==> config.mk <==
export PLATFORM = ihp-sg13g2
export DESIGN_NAME = main_state_machine
export DESIGN_NICKNAME = d
export VERILOG_FILES = /design/src/rtl/snek_pkg.sv /design/src/rtl/main_state_machine.sv
export SDC_FILE = /design/constraint.sdc
export NUM_CORES = 1
export LEC_CHECK = 0
export BUFFER_PORTS_ARGS = -buffer_cell sg13g2_buf_2
export CORE_AREA = 25 25 88 91
export CTS_CLUSTER_DIAMETER = 200
export DETAILED_ROUTE_END_ITERATION = 8
export DIE_AREA = 0 0 113 116
export GPL_ROUTABILITY_DRIVEN = 1
export SLEW_MARGIN = 10
export SYNTH_ARGS = -nofsm -noshare
export SYNTH_HDL_FRONTEND = slang
export SYNTH_SLANG_ARGS = --single-unit
==> constraint.sdc <==
create_clock -name clk -period 2.7 [get_ports clk]
set_clock_uncertainty 0.15 [all_clocks]
set_input_delay 0.405 -clock clk [delete_from_list [all_inputs] [get_ports clk]]
set_output_delay 0.405 -clock clk [all_outputs]
set_load 0.05 [all_outputs]
==> src/rtl/snek_pkg.sv <==
// Shared types for the snake game control path: sequencer state encoding,
// move-result codes and the bundle of phase strobes.
package snek_pkg;

    typedef enum logic [2:0] {
        IDLE  = 3'd0,
        SETUP = 3'd1,
        DELAY = 3'd2,
        MOVE  = 3'd3,
        CHECK = 3'd4,
        SPAWN = 3'd5,
        LOSE  = 3'd6
    } msm_state_t;

    localparam logic [1:0] MV_OK      = 2'b00;
    localparam logic [1:0] MV_EAT     = 2'b01;
    localparam int         MV_DIE_BIT = 1;

    typedef struct packed {
        logic set_up;
        logic move;
        logic spawn;
        logic lose;
        logic delay;
    } msm_go_t;

    function automatic msm_go_t msm_decode(input msm_state_t s);
        msm_go_t g;
        g = '0;
        unique case (s)
            SETUP:   g.set_up = 1'b1;
            MOVE:    g.move   = 1'b1;
            SPAWN:   g.spawn  = 1'b1;
            LOSE:    g.lose   = 1'b1;
            DELAY:   g.delay  = 1'b1;
            default: g        = '0;
        endcase
        return g;
    endfunction

endpackage

==> src/rtl/main_state_machine.sv <==
// Snake game sequencer: walks setup/delay/move/check/spawn/lose and strobes
// one datapath block per phase. Optional debug port under MSM_STATE_OUT_EN.
module main_state_machine
    import snek_pkg::*;
#(
    parameter bit SPAWN_ON_START = 1'b1
) (
    input  logic       clk,
    input  logic       reset,
    input  logic       setUpDone,
    input  logic [1:0] movementLogic,
    input  logic       replay,
    input  logic       delayDone,
`ifdef MSM_STATE_OUT_EN
    output logic [2:0] state_dbg,
`endif
    output logic       setUpGo,
    output logic       moveGo,
    output logic       spawnGo,
    output logic       loseGo,
    output logic       delayGo
);

    msm_state_t state_q;
    msm_state_t state_d;
    msm_go_t    go_q;
    msm_go_t    go_d;

    always_comb begin
        state_d = IDLE;
        case (state_q)
            IDLE:  state_d = SETUP;
            SETUP: begin
                if (!setUpDone)
                    state_d = SETUP;
                else if (SPAWN_ON_START)
                    state_d = SPAWN;
                else
                    state_d = DELAY;
            end
            DELAY: state_d = delayDone ? MOVE : DELAY;
            MOVE:  state_d = CHECK;
            CHECK: begin
                if (movementLogic[MV_DIE_BIT])
                    state_d = LOSE;
                else if (movementLogic == MV_EAT)
                    state_d = SPAWN;
                else
                    state_d = DELAY;
            end
            SPAWN: state_d = DELAY;
            LOSE:  state_d = replay ? SETUP : LOSE;
            default: state_d = IDLE;
        endcase
    end

    // Strobes are registered from the next state so they track state_q exactly.
    always_comb begin
        go_d = msm_decode(state_d);
    end

    always_ff @(posedge clk) begin
        if (reset) begin
            state_q <= IDLE;
            go_q    <= '0;
        end else begin
            state_q <= state_d;
            go_q    <= go_d;
        end
    end

    assign setUpGo = go_q.set_up;
    assign moveGo  = go_q.move;
    assign spawnGo = go_q.spawn;
    assign loseGo  = go_q.lose;
    assign delayGo = go_q.delay;

`ifdef MSM_STATE_OUT_EN
    assign state_dbg = state_q;
`endif

endmodule

-- Word-level counts from Yosys, hierarchy flattened
Cells that the tools add are included.
- input bits: 7
- register bits after elaboration: 8
- logic and storage cells: 30
- reductions and logical operators: 1
- multiplexer cells: 11
- eq/ne operators: 12
- operator list (operator ; number):
    $pmux 3 s7 ; 1
    $eq 3x3->1 const B ; 5
    $eq 3x2->1 const B ; 4
    $mux 3 ; 4
    $eq 3x1->1 const B ; 2
    $mux 1 ; 6
    $logic_not 3->1 ; 1
    $eq 2x1->1 const B ; 1

-- Logic depth before layout (Yosys ltp)
Gate-level depths: netlist of run 1.
- word-level depth: 6
- depth in mapped cells: 5
- mapped depth without buffers: 5

-- Worst setup path before layout of run 1
No wires, ideal clock.
- path type: input-to-reg
- start point: in replay
- end point: reg go_q (netlist bit delayGo)
- path slack: 1518 ps
- library setup time: 120 ps
- cell stages on the path: 4
- buffers on the path: 0
- arrival time: 912 ps
- path through: nor2_1 > mux2_1 > a221oi_1 > and3_1
- word-level cells in the longest chain between the ends: 4
- RTL lines (element ; line ; RTL):
    from (decl) ; main_state_machine.sv:12 ; input logic replay,
    $mux 3 ; main_state_machine.sv:52 ; LOSE: state_d = replay ? SETUP : LOSE;
    $pmux 3 s7 ; main_state_machine.sv:31 ; case (state_q)
    $eq 3x2->1 ; snek_pkg.sv:30 ; unique case (s)
    $mux 1 ; snek_pkg.sv:30 ;
    to (signal assigned) ; main_state_machine.sv:68 ; go_q <= go_d;
    to (decl) ; main_state_machine.sv:26 ; msm_go_t go_q;
No other way between the ends.
A chain may end at the register's enable or synchronous reset.

-- Worst setup path after layout of run 1
Same ends and word-level chain as after synthesis.

==> out/qor.yml, run 1 <==
maxCapViolations: 0
root_buffer: "buf_2"
synth_compound_area_frac: 0.108
holdBufCountCts: 0
yosys.cell_types.count: 17
post_drt_wl_per_cell_um: 19.4
cts_tree: "done"
crit_type: "input port to flop"
syn_avg_cell_area_um2: 16.8
hold_viol_final: 0
status: "completed"
synth_xor_area_frac: 0
synth_flop_cell: "dfrbpq_1"
synth.yosys.seq_area_share: 0.568
synth_common_cells: "dfrbpq_1 (8), nor2_1 (8), nand2b_1 (4), nor3_1 (4), a21oi_1 (3)"
hpwl_mm: 1.02
min_path_type: "flop to flop"
first_global_vias: 312
die_y_um: 116
clock-sinks: 8
dp.cells: 59
num_antenna_cells: 0
setup_tns_ps: 0
grt-ovfl-total: 0
synth_seq_cells: 8
crit_path_start_kind: "input port"
core_um2: 4010
max-clock-path-buffers: 2
end_kind: "flop"
fmax_ghz: 0.851
dieArea_um2: 13100
antenna_left: 0
antenna_found_initial: 0
drt_iter0_drc: 20
remaining_drc_errors: 0
portBuffers: 11
slew_headroom: 0.884
taps: 0
fin_crit_sh: 0.435
p_leak_uw: 0.195
reg2reg_slack_ps: 1550
post-cts-setup-buffers: 0
arrival_ps: 1060
fanout_violations: 0
layoutNonFillerInstCount: 62
areaGrowthSynthToFinish_pct: 25.8
via_count: 323
grt_setup_unrepaired: "false"
crit_fanout: 5
tightest_slew_ps: 291
setup-violations-final: 0
grt.total_usage: 0.0137
final_nets: 71
netlist_area_um2: 689
top_layer_used: "Metal4"
ctsResizeCount: 0
finalCriticalPeriod_ps: 1180
row_count: 17
synth_comb_area_leader: "simple AND/OR/NAND/NOR gates"
vdd_drop_max_mv: 1.12
nFillCells: 300
yosys.area.top_type: "dfrbpq_1"
yosys.area_share.simple: 0.271
htreeDepth: 1
clkTransAtPathRegs_ps: 50
wl_metal4_um: 14
ioPinCount: 12
yosys-top-cells-area: "dfrbpq_1 (57%), nor2_1 (8.4%), nand2b_1 (5.3%), nor3_1 (5.3%), a21oi_1 (3.9%)"
grt_max_degree: 8
fin_area_um2: 867
syn_inst: 41
drive_above_1_share: 0.226
synth_top_area_share: 0.568
route.metal3.wl_um: 601
drt-vias-per-instance: 5.21
grt_pass1_wl_mm: 1.84
postPlaceCellArea_um2: 840
final_max_slew_viol_count: 0
metal2_length_um: 585
start_util: 0.172
drt_wl_total_mm: 1.20
gp_routability_congestion: 0.489
synth_warnings: 1
synth_mux_area_frac: 0.0263
cts-buffers-inserted: 3
worstSkewPairLatency_ps: 150
worst_ep_required_time_ps: 2580
die_w_um: 113
drtPass1Iterations: 4
power_density_nw_per_um2: 289
[registers in the layout, indices dropped and copies added (netlist names)]
register	cells
state_q	3
delayGo	1
loseGo	1
moveGo	1
setUpGo	1
spawnGo	1
[cells by family (layout without fill, tap and decap cells)]
group,Yosys count,after routing
simple gates,22,22
flops,8,8
compound gates,7,7
other cells,1,8
mux,1,1
buf+inv,2,16
[worst paths after layout]
check / cells after the start / end / from
max: 5 / delayGo / replay
min: 2 / moveGo / state_q[1]
max reg2reg: 3 / delayGo / state_q[2]
min reg2reg: 2 / moveGo / state_q[1]
[power breakdown]
part           internal, uW  switching, uW
registers               170           4.50
logic                  13.3           18.3
clock network          21.9           22.7
total                   205           45.5
[layout by cell type (no fill, tap or decap)]
cell      netlist  routed
buf_2           0      14
nor2_1          8       8
dfrbpq_1        8       8
tiehi           1       8
nand2b_1        4       4
nor3_1          4       4
a21oi_1         3       3
nor2b_1         2       2
inv_1           2       2
mux2_1          1       1
a221oi_1        1       1
and2_1          1       1
o21ai_1         1       1
a22oi_1         1       1
nand2_1         1       1
a21o_1          1       1
or2_1           1       1
and3_1          1       1
[metrics by stage]
step / hold slack [ps] / setup WS [ps] / total power, uW / utilization
after floorplan: 181 / 1520 / 198 / -
after global placement: 226 / 1380 / 208 / 0.210
after detailed placement: 225 / 1370 / 208 / 0.210
after CTS: 244 / 1530 / 252 / 0.216
after global routing: 273 / 1470 / 261 / 0.216
final: 245 / 1520 / 251 / 0.216
[per-layer routing]
layer / GRT usage / up-vias
Metal5: 0 / -
Metal4: 0 / 0
Metal1: - / 178
Metal3: 0.0255 / 8
Metal2: 0.0295 / 137
[final cells by class]
type                    count  area [um2]  share of cell area
flip-flops and latches      8         392               0.452
inverters                   2        10.9              0.0126
tie cells                   8        58.1              0.0669
repair buffers             11        99.8               0.115
multi-input cells          30         279               0.322
clock buffers               3        27.2              0.0314
[worst max-delay path: stages]
cell and delay [ps]:
buf_2 60, nor2_1 30, mux2_1 120, a221oi_1 260, and3_1 180
Power figures use the tool's default switching activity.
==> run 2, diff against run 1 <==
==> constraint.sdc (replaced) <==
create_clock -name clk -period 1.2 [get_ports clk]
set_clock_uncertainty 0.15 [all_clocks]
set_input_delay 0.18 -clock clk [delete_from_list [all_inputs] [get_ports clk]]
set_output_delay 0.18 -clock clk [all_outputs]
set_load 0.05 [all_outputs]
==> out/qor.yml, run 2 (synthesis gave the netlist of run 1 again) <==
status: "completed"
slew_headroom: 0.927
fin_area_um2: 884
vdd_drop_max_mv: 2.46
final_nets: 73
drtPass1Iterations: 2
antenna_found_initial: 0
root_buffer: "buf_2"
fin_crit_sh: 0.930
via_count: 329
critPathMaxStageDelay_ps: 240
grt-ovfl-total: 0
clkTransAtPathRegs_ps: 50
ioPinCount: 12
setup-violations-final: 0
p_switching_uw: 108
maxCapViolations: 0
postPlaceCellArea_um2: 840
drt_wl_total_mm: 1.28
path_cells: "mux2_1, a221oi_1, buf_2, and3_1"
taps: 0
power_density_nw_per_um2: 649
seq_power_share: 0.682
cts-buffers-inserted: 3
drt-vias-per-instance: 5.14
drive_above_1_share: 0.234
grt.total_usage: 0.0142
die_w_um: 113
start_util: 0.172
gp_routability_congestion: 0.489
htreeDepth: 1
core_um2: 4010
clock-sinks: 8
worst_path_max_delay_cell: "dfrbpq_1"
largest_reg_flops: 3
grt_setup_unrepaired: "false"
arrival_ps: 1000
nFillCells: 299
die_y_um: 116
crit_path_start_kind: "flop"
final_common_cell: "buf_2"
final_max_slew_viol_count: 0
internal_power_uw: 465
max-clock-path-buffers: 2
grt_max_degree: 8
first_global_vias: 330
cts_tree: "done"
row_count: 17
dieArea_um2: 13100
clkPwrFrac: 0.180
sw_frac_of_total: 0.189
num_antenna_cells: 0
remaining_drc_errors: 0
worst_ep_required_time_ps: 1080
antenna_left: 0
setup_tns_ps: 0
fanout_violations: 0
pwr-share-comb: 0.138
post_drt_wl_per_cell_um: 20.0
fmax_ghz: 0.896
worstSkewPairLatency_ps: 150
most-common-layout-cells: "buf_2 (15), nor2_1 (8), dfrbpq_1 (8), tiehi (8)"
hpwl_mm: 1.01
top_register: "state_q"
portBuffers: 11
areaGrowthSynthToFinish_pct: 28.2
ctsResizeCount: 0
tightest_slew_ps: 184
end_kind: "flop"
hold_viol_final: 0
finalCriticalPeriod_ps: 1120
grt_pass1_wl_mm: 1.89
min_path_type: "input port to flop"
p_leak_uw: 0.195
drt_iter0_drc: 32
crit_type: "flop to flop"
crit_fanout: 7
==> run 2: changes by cell type in the layout (fill, tap and decap cells not counted) <==
cell,before,now
buf_1,0,1
buf_2,14,15
==> run 2: worst paths after layout <==
path              start    endpoint  slack, ps  depth (start not counted)
min               reset  state_q[2]         50                          2
min reg2reg  state_q[1]      moveGo        250                          2
max reg2reg  state_q[2]     delayGo         80                          4
max          state_q[2]     delayGo         80                          4
==> run 2: per-stage QoR <==
step / power [uW] / std cells / worst slack (ps) / utilization / hold slack (ps)
after floorplan: 444 / 48 / 165 / - / 85.9
after global placement: 467 / 59 / 124 / 0.210 / 204
after detailed placement: 468 / 59 / 75.1 / 0.210 / 207
after CTS: 571 / 62 / 43.4 / 0.216 / 46.2
after global routing: 598 / 64 / 26.7 / 0.220 / 49.5
final: 573 / 64 / 83.9 / 0.220 / 48.8
==> run 2: worst max-delay path, delay by kind of cell (launching register included) <==
family / cells / cell delay (ps)
compound gates: 1 / 160
buf+inv: 1 / 140
flops: 1 / 240
mux: 1 / 190
simple gates: 1 / 110
==> run 2: final cells by class <==
cell class	count	area [um2]	area share
Inverter	2	10.9	0.0123
Multi-Input combinational cell	30	279	0.316
Tie cell	8	58.1	0.0657
Timing Repair Buffer	13	116	0.131
Clock buffer	3	27.2	0.0308
Sequential cell	8	392	0.444
==> run 2: per-layer routing <==
layer,share of wire,wire (um),global-route usage
Metal2,0.49,631,0.0274
Metal3,0.51,648,0.0288
Metal4,0.0023,3,0
Metal5,0,0,0
==> run 2: what timing repair did <==
action,in CTS,in global routing
hold buffers,0,0
endpoints found under the hold margin,0,0
setup buffers,0,2
endpoints found under the setup margin,0,2
==> run 2: power by group through the flow <==
| stage | Clock (uW) | Sequential, uW | Combinational (uW) |
|---|---|---|---|
| 6_report | 103 | 391 | 79.1 |
| 5_1_grt | 118 | 392 | 88.3 |
| 4_1_cts | 107 | 390 | 73.0 |
| 3_5_place_dp | 0 | 395 | 72.6 |
| 3_3_place_gp | 0 | 395 | 71.8 |
| 2_1_floorplan | 0 | 409 | 35.6 |
==> run 3, diff against run 2 <==
--- a/config.mk
+++ b/config.mk
@@ -6,11 +6,12 @@
 export NUM_CORES = 1
 export LEC_CHECK = 0
 export BUFFER_PORTS_ARGS = -buffer_cell sg13g2_buf_2
-export CORE_AREA = 25 25 88 91
+export CORE_AREA = 18 18 81 84
 export CTS_CLUSTER_DIAMETER = 200
 export DETAILED_ROUTE_END_ITERATION = 8
-export DIE_AREA = 0 0 113 116
+export DIE_AREA = 0 0 99 102
 export GPL_ROUTABILITY_DRIVEN = 1
+export SETUP_SLACK_MARGIN = 0.15
 export SLEW_MARGIN = 10
 export SYNTH_ARGS = -nofsm -noshare
 export SYNTH_HDL_FRONTEND = slang
==> out/qor.yml, run 3 (synthesis gave the netlist of run 1 again) <==
hold_end: "moveGo"
num_antenna_cells: 0
grt_pass1_wl_mm: 1.93
setup_tns_ps: 0
start_util: 0.172
finalCriticalPeriod_ps: 1030
root_buffer: "buf_2"
most-common-layout-cells: "buf_2 (16), tiehi (8), nor2_1 (7)"
wl_metal4_um: 0
crit_type: "flop to flop"
die_w_um: 99
fanout_violations: 0
sw_frac_of_total: 0.191
power_density_nw_per_um2: 629
cts-buffers-inserted: 3
grt_setup_unrepaired: "true"
min_path_type: "input port to flop"
fin_crit_sh: 0.857
nFillCells: 299
remaining_drc_errors: 0
status: "completed"
clock-sinks: 8
arrival_ps: 910
gp_routability_congestion: 0.471
grt-ovfl-total: 0
taps: 0
htreeDepth: 1
areaGrowthSynthToFinish_pct: 35.0
seq_power_share: 0.670
r2r-start: "state_q[0]"
metal2_length_um: 695
worstSkewPairLatency_ps: 150
clkTransAtPathRegs_ps: 50
first_global_vias: 339
fin_area_um2: 931
pwr-share-comb: 0.154
crit_fanout: 6
final_common_cell: "buf_2"
drt_wl_total_mm: 1.28
crit_path_start_kind: "flop"
grt_max_degree: 8
hold_slack_ps: 49.8
worst_ep_required_time_ps: 1080
reg2reg_slack_ps: 170
slew_headroom: 0.931
antenna_left: 0
hold_viol_final: 0
die_y_um: 102
internal_power_uw: 474
final_max_slew_viol_count: 0
dieArea_um2: 10100
cts_tree: "done"
r2r_end: "setUpGo"
route.metal3.wl_um: 579
top_register: "state_q"
drt_iter0_drc: 45
antenna_found_initial: 0
grt.total_usage: 0.0185
hold_depth: 3
fmax_ghz: 0.973
hp-start: "delayDone"
vdd_drop_max_mv: 1.91
drive_above_1_share: 0.328
final_nets: 76
hpwl_um: 966
reg2reg_depth: 5
portBuffers: 11
clkPwrFrac: 0.176
largest_reg_flops: 3
drt-vias-per-instance: 4.96
post_drt_wl_per_cell_um: 19.0
dp_slack_ps: 55.3
ioPinCount: 12
via_count: 332
max-clock-path-buffers: 2
end_kind: "flop"
core_um2: 4010
finalWorstSetupSlack_ps: 172
tightest_slew_ps: 173
setup-violations-final: 0
p_leak_uw: 0.192
p_switching_uw: 112
maxCapViolations: 0
drtPass1Iterations: 3
row_count: 17
postPlaceCellArea_um2: 840
[run 3: critical path: stages, from the launching register on]
cell and delay [ps]:
dfrbpq_2 230, nor2_2 40, mux2_1 110, a221oi_1 140, buf_2 140, nor2b_2 110
[run 3: cell type report]
type	instances	area [um2]	area share
clock buffers	3	27.2	0.0292
inverters	2	10.9	0.0117
multi-input cells	30	299	0.322
flip-flops and latches	8	396	0.425
tie cells	8	58.1	0.0624
repair buffers	16	140	0.150
[run 3: worst max path at each step]
stage,slack [ps],end,depth (start not counted),start
finish,170,setUpGo,5,state_q[0]
detailed placement,60,setUpGo,3,state_q[2]
CTS,160,setUpGo,4,state_q[2]
floorplan,160,delayGo,3,state_q[2]
global route,110,loseGo,5,state_q[1]
global placement,120,delayGo,4,state_q[0]
[run 3: what timing repair did]
| item | in CTS | in global routing |
|---|---|---|
| pin swaps | 1 | 2 |
| hold buffers | 0 | 0 |
| setup endpoints to repair | 5 | 4 |
| setup buffers | 2 | 3 |
| resized for setup | 2 | 5 |
[run 3: through the flow]
| stage | std cells | power (uW) | utilization |
|---|---|---|---|
| after floorplan | 48 | 444 | - |
| after global placement | 59 | 467 | 0.210 |
| after detailed placement | 59 | 469 | 0.210 |
| after CTS | 64 | 578 | 0.221 |
| after global routing | 67 | 611 | 0.232 |
| final | 67 | 586 | 0.232 |
[run 3: power groups by stage]
stage	combinational, uW	clock [uW]	sequential [uW]
6_report	90.2	103	392
5_1_grt	99.8	118	393
4_1_cts	77.8	108	393
3_5_place_dp	72.8	0	396
3_3_place_gp	71.4	0	395
2_1_floorplan	35.6	0	409
[run 3: routing by layer]
metal | track usage | vias to the layer above | part of all wire
Metal1 | - | 188 | -
Metal2 | 0.0400 | 144 | 0.55
Metal3 | 0.0342 | 0 | 0.45
Metal4 | 0 | 0 | 0
Metal5 | 0 | - | 0
